## src/rtl/output_buffer_pkg.sv

```systemverilog
// Shared constants and pointer helpers for the output_buffer circular store.
package output_buffer_pkg;
  localparam int OB_DATA_W = 8;
  localparam int OB_SLOTS  = 5;

  // Pointer width; a 1-bit pointer still works when the depth would give 0 bits.
  function automatic int ptr_w(input int slots);
    return (slots > 2) ? $clog2(slots) : 1;
  endfunction

  // Advances a pointer and wraps it at slots-1, so depths that are not a power of 2 work.
  function automatic int ptr_inc(input int p, input int slots);
    return (p == slots - 1) ? 0 : p + 1;
  endfunction
endpackage

```

## src/rtl/output_buffer_mem.sv

```systemverilog
// Storage array for output_buffer: one synchronous write port and one registered read port.
// Only the read register is reset. The storage contents keep their values through reset.
module output_buffer_mem
  import output_buffer_pkg::*;
#(
  parameter int DATA_W = OB_DATA_W,
  parameter int SLOTS  = OB_SLOTS,
  parameter int PW     = ptr_w(SLOTS)
) (
  input  logic              clk,
  input  logic              rst,
  input  logic              we,
  input  logic [PW-1:0]     waddr,
  input  logic [DATA_W-1:0] wdata,
  input  logic              re,
  input  logic [PW-1:0]     raddr,
  output logic [DATA_W-1:0] rdata
);
  logic [SLOTS-1:0][DATA_W-1:0] mem;

  always_ff @(posedge clk) begin
    if (we) mem[waddr] <= wdata;
  end

  always_ff @(posedge clk) begin
    if (rst)     rdata <= '0;
    else if (re) rdata <= mem[raddr];
  end
endmodule

```

## src/rtl/output_buffer.sv

```systemverilog
// Output buffer at a router port: a FIFO store with a write acknowledge and a registered read port.
// Optional macro OUTPUT_BUFFER_OVERFLOW_EN adds a sticky overflow output.
module output_buffer
  import output_buffer_pkg::*;
#(
  parameter int DATA_W = OB_DATA_W,
  parameter int SLOTS  = OB_SLOTS,
  localparam int CW    = $clog2(SLOTS + 1),
  localparam int PW    = ptr_w(SLOTS)
) (
  input  logic              clk,
  input  logic              rst,
  input  logic              en,
  input  logic [DATA_W-1:0] data,
  output logic              data_stored,
  input  logic              rd_en,
  output logic [DATA_W-1:0] rd_data,
  output logic              rd_valid,
  output logic              full,
  output logic              empty,
  output logic [CW-1:0]     count
`ifdef OUTPUT_BUFFER_OVERFLOW_EN
  ,
  output logic              overflow
`endif
);
  logic [PW-1:0] wr_ptr, rd_ptr;
  logic          wr_fire, rd_fire;

  assign full    = (count == CW'(SLOTS));
  assign empty   = (count == '0);
  assign rd_fire = rd_en && !empty;
  // A write to a full buffer is accepted only when a read frees a slot on the same edge.
  assign wr_fire = en && (!full || rd_fire);

  output_buffer_mem #(.DATA_W(DATA_W), .SLOTS(SLOTS), .PW(PW)) u_mem (
    .clk   (clk),
    .rst   (rst),
    .we    (wr_fire && !rst),
    .waddr (wr_ptr),
    .wdata (data),
    .re    (rd_fire && !rst),
    .raddr (rd_ptr),
    .rdata (rd_data)
  );

  always_ff @(posedge clk) begin
    if (rst) begin
      wr_ptr      <= '0;
      rd_ptr      <= '0;
      count       <= '0;
      data_stored <= 1'b0;
      rd_valid    <= 1'b0;
    end else begin
      data_stored <= wr_fire;
      rd_valid    <= rd_fire;
      if (wr_fire) wr_ptr <= PW'(ptr_inc(int'(wr_ptr), SLOTS));
      if (rd_fire) rd_ptr <= PW'(ptr_inc(int'(rd_ptr), SLOTS));
      case ({wr_fire, rd_fire})
        2'b10:   count <= count + 1'b1;
        2'b01:   count <= count - 1'b1;
        default: count <= count;
      endcase
    end
  end

`ifdef OUTPUT_BUFFER_OVERFLOW_EN
  always_ff @(posedge clk) begin
    if (rst)                          overflow <= 1'b0;
    else if (en && full && !rd_fire)  overflow <= 1'b1;
  end
`endif
endmodule

```

## config.mk

```make
export PLATFORM = ihp-sg13g2
export DESIGN_NAME = output_buffer
export DESIGN_NICKNAME = d
export VERILOG_FILES = /design/src/rtl/output_buffer_pkg.sv /design/src/rtl/output_buffer_mem.sv /design/src/rtl/output_buffer.sv
export SDC_FILE = /design/constraint.sdc
export NUM_CORES = 1
export LEC_CHECK = 0
export BUFFER_PORTS_ARGS = -buffer_cell sg13g2_buf_2
export CAP_MARGIN = 20
export CORE_ASPECT_RATIO = 0.8
export CORE_UTILIZATION = 36
export CTS_CLUSTER_SIZE = 6
export DETAILED_ROUTE_END_ITERATION = 8
export MAX_ROUTING_LAYER = Metal4
export PLACE_DENSITY = 0.63
export REMOVE_ABC_BUFFERS = 1
export SYNTH_ARGS = -nofsm -noshare
export SYNTH_HDL_FRONTEND = slang
export SYNTH_SLANG_ARGS = --single-unit
export TNS_END_PERCENT = 10
```

## constraint.sdc

```tcl
create_clock -name clk -period 2.56 [get_ports clk]
set_clock_uncertainty 0.2 [all_clocks]
set_input_delay 0.256 -clock clk [delete_from_list [all_inputs] [get_ports clk]]
set_output_delay 0.256 -clock clk [all_outputs]
set_load 0.03 [all_outputs]
```

# [Yosys cells after proc, flatten, opt, wreduce, memory -nomap -nowiden]
# Index checks and enable logic that the tools add are counted.
[op_classes] n_lt_le_gt_ge=3 add_sub_neg=4 n_mux=8 n_eq_ne=5 n_reduce_logical=11
[op_table] op="bitwise mux 40 bit" count=1
[op_table] op="binary-select mux 8 bit (select 3 bit)" count=1
[op_table] op="demux 8 bit (select 3 bit)" count=1
[op_table] op="2-to-1 mux 8 bit" count=2
[op_table] op="adder 3 x 1 -> 3 bit (second input constant)" count=3
[op_table] op="equality test 3 bit (second input constant)" count=3
[op_table] op="less-than comparator 3 x 4 -> 1 bit (second input constant)" count=2
[op_table] op="2-to-1 mux 3 bit" count=2
[op_table] op="one-hot mux 3 bit (2 select lines)" count=1
[op_table] op="logical AND 1 bit" count=5
[op_table] op=">= comparator 3 x 1 -> 1 bit (second input constant)" count=1
[op_table] op="logical NOT 1 bit" count=3
[op_table] op="logical NOT 3 bit" count=1
[op_table] op="subtractor 3 x 1 -> 3 bit (second input constant)" count=1
[op_table] op="equality test 2 x 1 -> 1 bit (second input constant)" count=1
[op_table] op="equality test 2 bit (second input constant)" count=1
[op_table] op="nonzero test 2 bit" count=1
[op_table] op="logical OR 1 bit" count=1
[word_totals] output_inout_bits=15 input_bits=12 elab_cells=42 regBits=59

# [Depth between registers and ports, before layout]
# Gate-level depths: netlist (run 1).
[depth] depth_word=7 mapped_depth=7 mapped_depth_nobuf=4

# [Hierarchy]
# From an unflattened synthesis (run 1), not the netlist that was laid out.
[unflattened] hier_cells=214 area_unflattened_um2=5004.0
[modules_own_cells] module="output_buffer_mem" cells_each=137 seq_area_each_um2=2351.5 instances=1 area_per_inst_um2=3817.5
[modules_own_cells] module="output_buffer" cells_each=77 seq_area_each_um2=538.9 instances=1 area_per_inst_um2=1186.5

# [Least setup slack after synthesis (run 1)]
# Ideal clock, no wire load.
[synth_timing] path_kind="register to register" start="register count[0]" end="register u_mem.rdata[0]" n_path_buf=2 path_stages_with_launch=7 slack_ns=0.937 arrival_ns=1.285 path_cell_list="dfrbpq_1 > buf_16 > nor3_1 > nand2b_1 > buf_1 > a21oi_1 > a221oi_1"
[synth_via] elab_chain_len=4
[synth_rtl] item="from (decl)" line_no="output_buffer.sv:21" text="output logic [CW-1:0] count"
[synth_rtl] item="from (signal assigned)" line_no="output_buffer.sv:60" text="2'b10: count <= count + 1'b1;"
[synth_rtl] item="from (signal assigned)" line_no="output_buffer.sv:61" text="2'b01: count <= count - 1'b1;"
[synth_rtl] item="from (signal assigned)" line_no="output_buffer.sv:62" text="default: count <= count;"
[synth_rtl] item="logical NOT 3 bit" line_no="output_buffer.sv:31" text="assign empty = (count == '0);"
[synth_rtl] item="named net empty" line_no="output_buffer.sv:20" text="output logic empty,"
[synth_rtl] item="logical NOT 1 bit" line_no="output_buffer.sv:32" text="assign rd_fire = rd_en && !empty;"
[synth_rtl] item="logical AND 1 bit" line_no="output_buffer.sv:32"
[synth_rtl] item="logical AND 1 bit" line_no="output_buffer.sv:42" text=".re (rd_fire && !rst),"
[synth_rtl] item="to (signal assigned)" line_no="output_buffer_mem.sv:27" text="else if (re) rdata <= mem[raddr];"
[synth_rtl] item="to (decl)" line_no="output_buffer_mem.sv:17" text="output logic [DATA_W-1:0] rdata"
# The timed path passes the listed nets, and every way through them passes these cells.
# A chain may end at the register's enable or synchronous reset.

# [Final worst setup path (run 1)]
[layout_timing] start="register count[0]" end="register u_mem.mem[6] (netlist bit)"
[layout_via] elab_chain_len=6
[layout_rtl] item="logical NOT 3 bit" line_no="output_buffer.sv:31"
[layout_rtl] item="logical NOT 1 bit" line_no="output_buffer.sv:32"
[layout_rtl] item="logical AND 1 bit" line_no="output_buffer.sv:32"
[layout_rtl] item="logical OR 1 bit *" line_no="output_buffer.sv:34" text="assign wr_fire = en && (!full || rd_fire);"
[layout_rtl] item="logical AND 1 bit *" line_no="output_buffer.sv:34"
[layout_rtl] item="logical AND 1 bit *" line_no="output_buffer.sv:39" text=".we (wr_fire && !rst),"
[layout_rtl] item="to (signal, indexed assignment)" line_no="output_buffer_mem.sv:22" text="if (we) mem[waddr] <= wdata;"
[layout_rtl] item="to (decl)" line_no="output_buffer_mem.sv:19" text="logic [SLOTS-1:0][DATA_W-1:0] mem;"
# Every way passes the cells marked *; elsewhere a longest branch is shown, timed or not.

==> metrics.md, run 1 <==
| Metric | Value |
|---|---|
| CTS tree | built |
| I/O Buffers | 26 |
| Final setup fails | 0 |
| Status | complete, but fails checks |
| Die X-Extent | roughly 170 um |
| Post-DP HPWL | 6220 um |
| Static leakage | 523 nW |
| Max transition margin | 79.7% |
| Synth Warn # | 1 |
| DR vias/cell | 5.46 |
| Count leader, synth | dfrbpq_1 |
| DR vias | 1,975 |
| Critical path endpoint category | flop |
| CP required | 2.57 ns |
| Resized cells post-CTS | 0 |
| Post-DP Area | 5810 um^2 |
| Setup Total Neg Slack | 0 ns |
| WL per Instance | between 20 and 25 um |
| Max Freq | 598 MHz |
| CTS Root Cell | buf_4 |
| First-pass GRT wire length | roughly 13,000 um |
| Overflow after GRT | 0 |
| Final worst-path cycle share | 65.4% |
| # DRC | 0 |
| Final core occ | 44.9% |
| Ports | 27 |
| Filler cell count | 834 |
| Antenna viol nets, final | 0 |
| Failing checks | max-fanout violations |
| RePlAce Congestion | approximately 0.56 |
| Prevailing post-synth register cell | dfrbpq_1 |
| CTS Hold Bufs | 8 |
| Area growth, synth to finish | 22.3% |
| Design area | 6360 um^2 |
| Total GRT Usage | under 10% |
| Worst slew pin tran | 0.508 ns |
| Worst IR Drop VDD | 3750 uV |
| # diodes | 0 |
| Clock latency on the worst-skew pair | 0.33 ns |
| Setup crit start kind | flop |
| Setup ws final | between 0.8 and 0.9 ns |
| Post-Syn Instances | 247 |
| Initial Util | 36.7% |
| Hold WC Path Type | input pin to flop |
| Pre-CTS setup slack | 0.897 ns |
| Final WL | 8510 um |
| Top-area cell type share of the netlist area | 55.6% |
| Post-synthesis register bit count | 59 |
| CTS Sinks | 59 |
| Cell taking the most area after synthesis | dfrbpq_1 |
| Area contributors post-synth | dfrbpq_1 (56%), mux2_1 (20%), a21oi_1 (4.2%) |
| Sequential fraction of the synthesis area | a little under three fifths |
| Tmin final | ~1.7 ns |
| Slew Limit Fails | 0 |
| Commonest cells post-synth | dfrbpq_1 (59), mux2_1 (56), a21oi_1 (24), o21ai_1 (14), inv_1 (13) |
| Die height | 142 um |
| DR iter-0 viols | 73 |
| Post-Syn Area | 5200 um^2 |
| Worst Setup Path Type | flop to flop |
| Largest net degree at the start of global routing | 17 |
| Pwr dens | 399 nW/um^2 |
| Clock buffer depth | 2 |
| Vias in the first global route | 2,154 |
| Synth unique cells | 32 |
| Nets | 371 |
| Initial DRT Pass Iterations | 4 |
| Crit path arrival time | around 1.7 ns |
| Initial antenna violation count | 0 |
| Total setup buffers inserted after CTS | 0 |
| Tap cell count | 0 |
| Max-Cap Viols | 0 |
| Share of cells above drive strength 1 | 13.5% |
| Hold Vio Cnt, Final | 0 |
| Die area | 24,100 um^2 |
| CTS clock-pin slew for the worst setup and hold paths | 0.03 ns |
| Syn Area/Cell | 21.0 um^2 |
| Site Rows | 28 |
| H-tree levels | 4 |
| Maximum fanout along the worst path | 8 |
| Pins over their fanout limit | 1 |
| RSZ-0062 raised after global routing | no |
| Inserted Clock Buffers | 17 |
| Core ar. | 14,200 um^2 |
cell usage in the layout (no fill, tap or decap), types with 10 or more instances in the layout:
master	netlist	layout
a21oi_1	24	24
buf_1	9	16
buf_2	4	26
buf_8	0	16
dfrbpq_1	59	59
inv_1	13	18
mux2_1	56	56
nand2b_1	10	10
o21ai_1	14	14
tiehi	1	59
final timing paths:
check        slack (ns)        endpoint           start  cells past startpoint
min reg2reg        0.10  u_mem.rdata[5]  u_mem.rdata[5]                      2
max                0.89    u_mem.mem[6]        count[0]                      4
max reg2reg        0.89    u_mem.mem[6]        count[0]                      4
min                0.04        count[0]              en                      4
final cells by class:
cell class,instances,area (um^2),area share (%)
Sequential cell,59,2890,45.5
Inverter,13,70.8,1.11
Multi-Input combinational cell,159,2070,32.5
Clock inverter,5,27.2,0.428
Tie cell,59,428,6.74
Clock buffer,17,392,6.16
Timing Repair Buffer,50,483,7.59
stage by stage:
stage / hold WS (ns) / instances / power [W]
after global placement: 0.0981 / 332 / 0.00179
after CTS: 0.0305 / 362 / 0.00256
after floorplan: 0.0989 / 290 / 0.00172
final: 0.0378 / 362 / 0.00254
after global routing: 0.0505 / 362 / 0.00264
after detailed placement: 0.0978 / 332 / 0.00180
state kept, by name, summed over array words and instances (netlist names):
name         flops
count            3
rd_valid         1
wr_ptr           3
data_stored      1
rd_ptr           3
u_mem.rdata      8
u_mem.mem       40
cell families (layout without fill, tap and decap cells):
| group | Yosys count | in the layout | share of synthesized area [%] |
|---|---|---|---|
| other | 1 | 59 | 0.140 |
| XOR/XNOR | 2 | 2 | 0.559 |
| AO/OA/AOI/OAI | 50 | 50 | 9.81 |
| buffers and inverters | 28 | 85 | 4.47 |
| AND/OR/NAND/NOR | 49 | 49 | 9.08 |
| flip-flops | 59 | 59 | 55.6 |
| multiplexers | 58 | 58 | 20.3 |
routing by layer:
metal   vias to the layer above  routed length [um]  GRT usage, %  share of wire [%]
Metal3                       15                4010          8.88                 47
Metal1                     1091                   -             -                  -
Metal4                        0                  84             0               0.99
Metal2                      869                4410          11.7                 52
Metal5                        -                   0             -                  0
power breakdown:
part / total (W) / internal (W) / switching, W
clock network: 0.000743 / 0.000475 / 0.000267
logic: 0.000273 / 0.000156 / 0.000118
registers: 0.00152 / 0.00147 / 0.0000555
worst max-delay path, stage by stage (launching register included):
cell and delay, ns:
dfrbpq_1 0.23, nand3b_1 0.16, o21ai_1 0.36, or4_1 0.38, mux2_1 0.23
Note: power is estimated with default switching activity, not from simulation.
==> run 2, diff against run 1 <==
--- a/config.mk
+++ b/config.mk
@@ -12,7 +12,7 @@
 export CTS_CLUSTER_SIZE = 6
 export DETAILED_ROUTE_END_ITERATION = 8
 export MAX_ROUTING_LAYER = Metal4
-export PLACE_DENSITY = 0.63
+export PLACE_DENSITY = 0.65
 export REMOVE_ABC_BUFFERS = 1
 export SYNTH_ARGS = -nofsm -noshare
 export SYNTH_HDL_FRONTEND = slang
==> constraint.sdc (replaced) <==
create_clock -name clk -period 1.5 [get_ports clk]
set_clock_uncertainty 0.2 [all_clocks]
set_input_delay 0.15 -clock clk [delete_from_list [all_inputs] [get_ports clk]]
set_output_delay 0.15 -clock clk [all_outputs]
set_load 0.03 [all_outputs]
==> run 2 against run 1 <==
  * The flow still finishes with violations (max-fanout violations)
  * Sequential share of layout area fell by 1.2 points
  * Sequential power increased by 71%
  * Design area is 2.7% higher
  * Non-clock buffer count increased by 18
  * Global-route usage up 0.34 points
  * Worst setup slack worse by 0.82 ns
  * Wire length up 2.7%
  * Hold slack improved by 0.066 ns
  * Die area unchanged
  * Critical endpoint is now u_mem.mem[22]
  * Largest cell class unchanged
==> metrics.md, run 2 (synthesized netlist as in run 1, its figures left out) <==
| Metric | Value |
|---|---|
| Maximum fanout along the worst path | 7 |
| Core ar. | 14,200 um^2 |
| Overflow after GRT | 0 |
| Status | complete, but fails checks |
| Regs by FF count | u_mem.mem: 40 flops, u_mem.rdata: 8 flops |
| Site Rows | 28 |
| DR vias/cell | 5.40 |
| Hold Vio Cnt, Final | 0 |
| H-tree levels | 4 |
| Pwr dens | 667 nW/um^2 |
| Ports | 27 |
| Clock buffer depth | 2 |
| Tap cell count | 0 |
| DR vias | 2,052 |
| Total GRT Usage | 7.41% |
| Final worst-path cycle share | 95.2% |
| # DRC | 0 |
| First-pass GRT wire length | 14,100 um |
| Setup ws final | about 0.072 ns |
| PnR Total Power | 0.00435 W |
| RSZ-0062 raised after global routing | no |
| Tmin final | 1.43 ns |
| FF/Latch Area | 2890 um^2 |
| Nets | 389 |
| Failing checks | max-fanout violations |
| CTS clock-pin slew for the worst setup and hold paths | approximately 0.03 ns |
| Max transition margin | slightly below 90% |
| CTS Sinks | 59 |
| WL per Instance | roughly 23 um |
| Die X-Extent | 169 um |
| Clock latency on the worst-skew pair | ~0.33 ns |
| Initial DRT Pass Iterations | 4 |
| Setup crit start kind | input pin |
| Share of cells above drive strength 1 | 13.4% |
| Vias in the first global route | around 2,300 |
| Die height | 142 um |
| Post-DP HPWL | 6540 um |
| Initial Util | 36.7% |
| Most frequent cells in the layout | dfrbpq_1 (59), tiehi (59), mux2_1 (56), buf_2 (28), buf_1 (28) |
| Worst Setup Path Type | input pin to flop |
| DR iter-0 viols | 118 |
| CTS Root Cell | buf_4 |
| Max Freq | 700 MHz |
| Hold WC Path Type | flop to flop |
| Pre-CTS setup slack | 0.0990 ns |
| Setup Total Neg Slack | 0 ns |
| Initial antenna violation count | 0 |
| # diodes | 0 |
| Final WL | 8740 um |
| RePlAce Congestion | 0.571 |
| CP required | approximately 1.5 ns |
| Top reg by flops | u_mem.mem |
| Largest net degree at the start of global routing | 17 |
| Multi-input gate area | 2070 um^2 |
| Final setup fails | 0 |
| Area growth, synth to finish | 25.6% |
| Pins over their fanout limit | 1 |
| Max-Cap Viols | 0 |
| Inserted Clock Buffers | 17 |
| Antenna viol nets, final | 0 |
| Max reg flops | 40 |
| Resized cells post-CTS | 0 |
| CTS tree | built |
| Slew Limit Fails | 0 |
| Static leakage | 517 nW |
| Worst slew pin tran | 0.291 ns |
| Worst IR Drop VDD | 6950 uV |
| I/O Buffers | 26 |
| Filler cell count | 818 |
| Die area | 24,100 um^2 |
| Critical path endpoint category | flop |
| Crit path arrival time | 1.44 ns |
-- run 2: layout make-up --
cell class,instances,area share [%]
inverters,13,1.08
repair buffers,68,10.0
clock buffers,17,6.00
tie cells,59,6.56
clock inverters,5,0.417
flip-flops and latches,59,44.3
multi-input cells,159,31.7
-- run 2: worst paths after layout --
| kind | start | endpoint | slack, ns | cells past startpoint |
|---|---|---|---|---|
| max | rd_en | u_mem.mem[22] | 0.07 | 7 |
| min | u_mem.rdata[6] | u_mem.rdata[6] | 0.10 | 2 |
| max reg2reg | count[0] | u_mem.mem[22] | 0.09 | 6 |
| min reg2reg | u_mem.rdata[6] | u_mem.rdata[6] | 0.10 | 2 |
-- run 2: routing by layer --
layer | GRT usage (%) | share of wire (%) | wire [um]
Metal2 | 11.9 | 50 | 4400
Metal3 | 9.59 | 48 | 4230
Metal4 | 0 | 1.2 | 106
Metal5 | - | 0 | 0
-- run 2: stage by stage --
| step | area (um^2) | instances | hold slack, ns | utilization (%) |
|---|---|---|---|---|
| after floorplan | 5460 | 290 | 0.00272 | - |
| after global placement | 5910 | 346 | 0.0950 | 41.7 |
| after detailed placement | 5910 | 346 | 0.102 | 41.7 |
| after CTS | 6530 | 380 | 0.111 | 46.1 |
| after global routing | 6530 | 380 | 0.130 | 46.1 |
| final | 6530 | 380 | 0.104 | 46.1 |
-- run 2: critical path, cell delays in order --
cell           delay, ns
dlygate4sd3_1       0.34
buf_2               0.12
o21ai_1             0.12
buf_1               0.15
nor3_2              0.15
buf_1               0.21
mux2_1              0.20
-- run 2: power breakdown --
group	switching (W)	internal, W	total [W]
Combinational	0.000205	0.000277	0.000482
Sequential	0.0000952	0.00250	0.00260
Clock	0.000460	0.000811	0.00127
Total	0.000760	0.00359	0.00435
-- run 2: timing repair --
item                                   in CTS  in global routing
setup buffers                               0                  0
endpoints found under the hold margin      54                  0
hold buffers                               12                  0
==> run 3, diff against run 2 <==
--- a/config.mk
+++ b/config.mk
@@ -9,9 +9,7 @@
 export CAP_MARGIN = 20
 export CORE_ASPECT_RATIO = 0.8
 export CORE_UTILIZATION = 36
-export CTS_CLUSTER_SIZE = 6
 export DETAILED_ROUTE_END_ITERATION = 8
-export MAX_ROUTING_LAYER = Metal4
 export PLACE_DENSITY = 0.65
 export REMOVE_ABC_BUFFERS = 1
 export SYNTH_ARGS = -nofsm -noshare
==> run 3 against run 2 <==
  * The flow still finishes with violations (max-fanout violations)
  * Critical path type unchanged
  * Combinational power hardly changed
  * Final cell count is the same
  * Global-route usage decreased by 2.1 points
  * Worst setup slack lost 0.0030 ns
  * Flip-flop and latch count did not move
  * Non-clock buffer count stayed put
  * Via count decreased by 0.44%
  * Critical path depth did not move
  * Largest cell class unchanged
==> metrics.md, run 3 (synthesized netlist as in run 1, its figures left out) <==
| Metric | Value |
|---|---|
| Die X-Extent | 169 um |
| Initial Util | 36.7% |
| Internal Power | 0.00359 W |
| Metal3 Track Usage GR | under 10% |
| Slew Limit Fails | 0 |
| Static leakage | 517 nW |
| Comb pwr share | about 11% |
| Max transition margin | 88.0% |
| WL per Instance | about 23 um |
| Worst IR Drop VDD | 7010 uV |
| Maximum fanout along the worst path | 7 |
| Regs by FF count | u_mem.mem: 40 flops, u_mem.rdata: 8 flops |
| Net switching power figure | 0.000758 W |
| Overflow after GRT | 0 |
| H-tree levels | 4 |
| Hold WC Path Type | flop to flop |
| Sequential cell fraction of total power | 59.7% |
| CTS clock-pin slew for the worst setup and hold paths | 0.03 ns |
| Max Freq | roughly 700 MHz |
| Total setup buffers inserted after CTS | 0 |
| Final WL | 8740 um |
| Post-DP Area | 5910 um^2 |
| Power share of the clock group | 29.2% |
| Clock buffer depth | 2 |
| Initial DRT Pass Iterations | 4 |
| Most frequent cells in the layout | dfrbpq_1 (59), tiehi (59), mux2_1 (56), buf_2 (28), buf_1 (28) |
| Share of cells above drive strength 1 | between 10% and 20% |
| Design area | 6530 um^2 |
| Initial antenna violation count | 0 |
| Clock latency on the worst-skew pair | 0.33 ns |
| Multi-input gate area | ~2100 um^2 |
| Tmin final | 1.43 ns |
| Crit path arrival time | 1.44 ns |
| DR vias/cell | 5.38 |
| Filler cell count | approximately 800 |
| Top reg by flops | u_mem.mem |
| Area growth, synth to finish | 25.6% |
| Final worst-path cycle share | 95.4% |
| Total GRT Usage | 5.29% |
| Sw Ratio | 17.4% |
| Worst slew pin tran | 0.301 ns |
| # diodes | 0 |
| Die height | 142 um |
| FF/Latch Area | 2890 um^2 |
| Setup Total Neg Slack | 0 ns |
| DR iter-0 viols | 88 |
| Resized cells post-CTS | 0 |
| CP required | 1.51 ns |
| Vias in the first global route | 2,274 |
| Antenna viol nets, final | 0 |
| Nets | 389 |
| Critical path endpoint category | flop |
| Pwr dens | between 600 and 700 nW/um^2 |
| Max reg flops | 40 |
| Tap cell count | 0 |
| Pins over their fanout limit | 1 |
| Setup crit start kind | input pin |
| Site Rows | 28 |
| GR peak layer | Metal2 |
| Global-route Metal2 utilization | 11.9% |
| CTS tree | built |
| Max-Cap Viols | 0 |
| Post-DP HPWL | 6540 um |
| I/O Buffers | 26 |
| CTS Root Cell | buf_4 |
| # DRC | 0 |
| Ports | 27 |
| Worst Setup Path Type | input pin to flop |
| GR Layer Usage Metal4 | 0% |
| RePlAce Congestion | 0.464 |
| Hold Vio Cnt, Final | 0 |
| Inserted Clock Buffers | 17 |
| Die area | 24,100 um^2 |
| Largest net degree at the start of global routing | 17 |
| Final setup fails | 0 |
| CTS Sinks | 59 |
| First-pass GRT wire length | 14,000 um |
| Failing checks | max-fanout violations |
| RSZ-0062 raised after global routing | no |
| Core ar. | 14,200 um^2 |
| Status | complete, but fails checks |
| DR vias | 2,043 |
==> run 3: cell counts in the layout (fill, tap and decap cells not counted) <==
Identical to the previous run, type by type.
==> run 3: what timing repair did <==
action | 4_1_cts | 5_1_grt
hold buffers | 12 | 0
endpoints found under the setup margin | 0 | 0
hold endpoints to repair | 54 | 0
==> run 3: area by class of cell <==
cell class                 instances  area share (%)
timing repair buffer              68            10.0
inverter                          13            1.08
sequential                        59            44.3
clock inverter                     5           0.417
tie                               59            6.56
multi-input combinational        159            31.7
clock buffer                      17            6.00
==> run 3: final timing paths <==
path / to / cells after the start / slack [ns] / from
worst max-delay path: u_mem.mem[23] / 7 / 0.07 / rd_en
worst min-delay path: u_mem.rdata[6] / 2 / 0.11 / u_mem.rdata[6]
worst max register to register: u_mem.mem[23] / 6 / 0.10 / count[0]
worst min register to register: u_mem.rdata[6] / 2 / 0.11 / u_mem.rdata[6]
==> run 3: power groups by stage <==
stage | Combinational [W] | Sequential, W | Clock (W)
6_report | 0.000482 | 0.00260 | 0.00127
3_5_place_dp | 0.000462 | 0.00262 | 0
4_1_cts | 0.000486 | 0.00260 | 0.00129
5_1_grt | 0.000535 | 0.00262 | 0.00136
2_1_floorplan | 0.000314 | 0.00262 | 0
3_3_place_gp | 0.000453 | 0.00262 | 0
==> run 3: critical path: stages <==
cell and delay, ns:
dlygate4sd3_1 0.34, buf_2 0.12, o21ai_1 0.12, buf_1 0.15
nor3_2 0.15, buf_1 0.21, mux2_1 0.20
==> run 3: stage by stage <==
stage | std cells | utilization, % | power (W) | setup WS, ns | hold slack [ns]
finish | 380 | 46.1 | 0.00435 | 0.0687 | 0.106
global placement | 346 | 41.7 | 0.00307 | 0.0984 | 0.0950
floorplan | 290 | - | 0.00293 | -0.125 | 0.00272
detailed placement | 346 | 41.7 | 0.00308 | 0.0990 | 0.102
CTS | 380 | 46.1 | 0.00438 | 0.0763 | 0.111
global route | 380 | 46.1 | 0.00452 | 0.0274 | 0.130
==> run 3: metal layers <==
| layer | wire length (um) | part of all wire [%] |
|---|---|---|
| Metal2 | 4480 | 51 |
| Metal3 | 4200 | 48 |
| Metal4 | 61 | 0.70 |
| Metal5 | 0 | 0 |
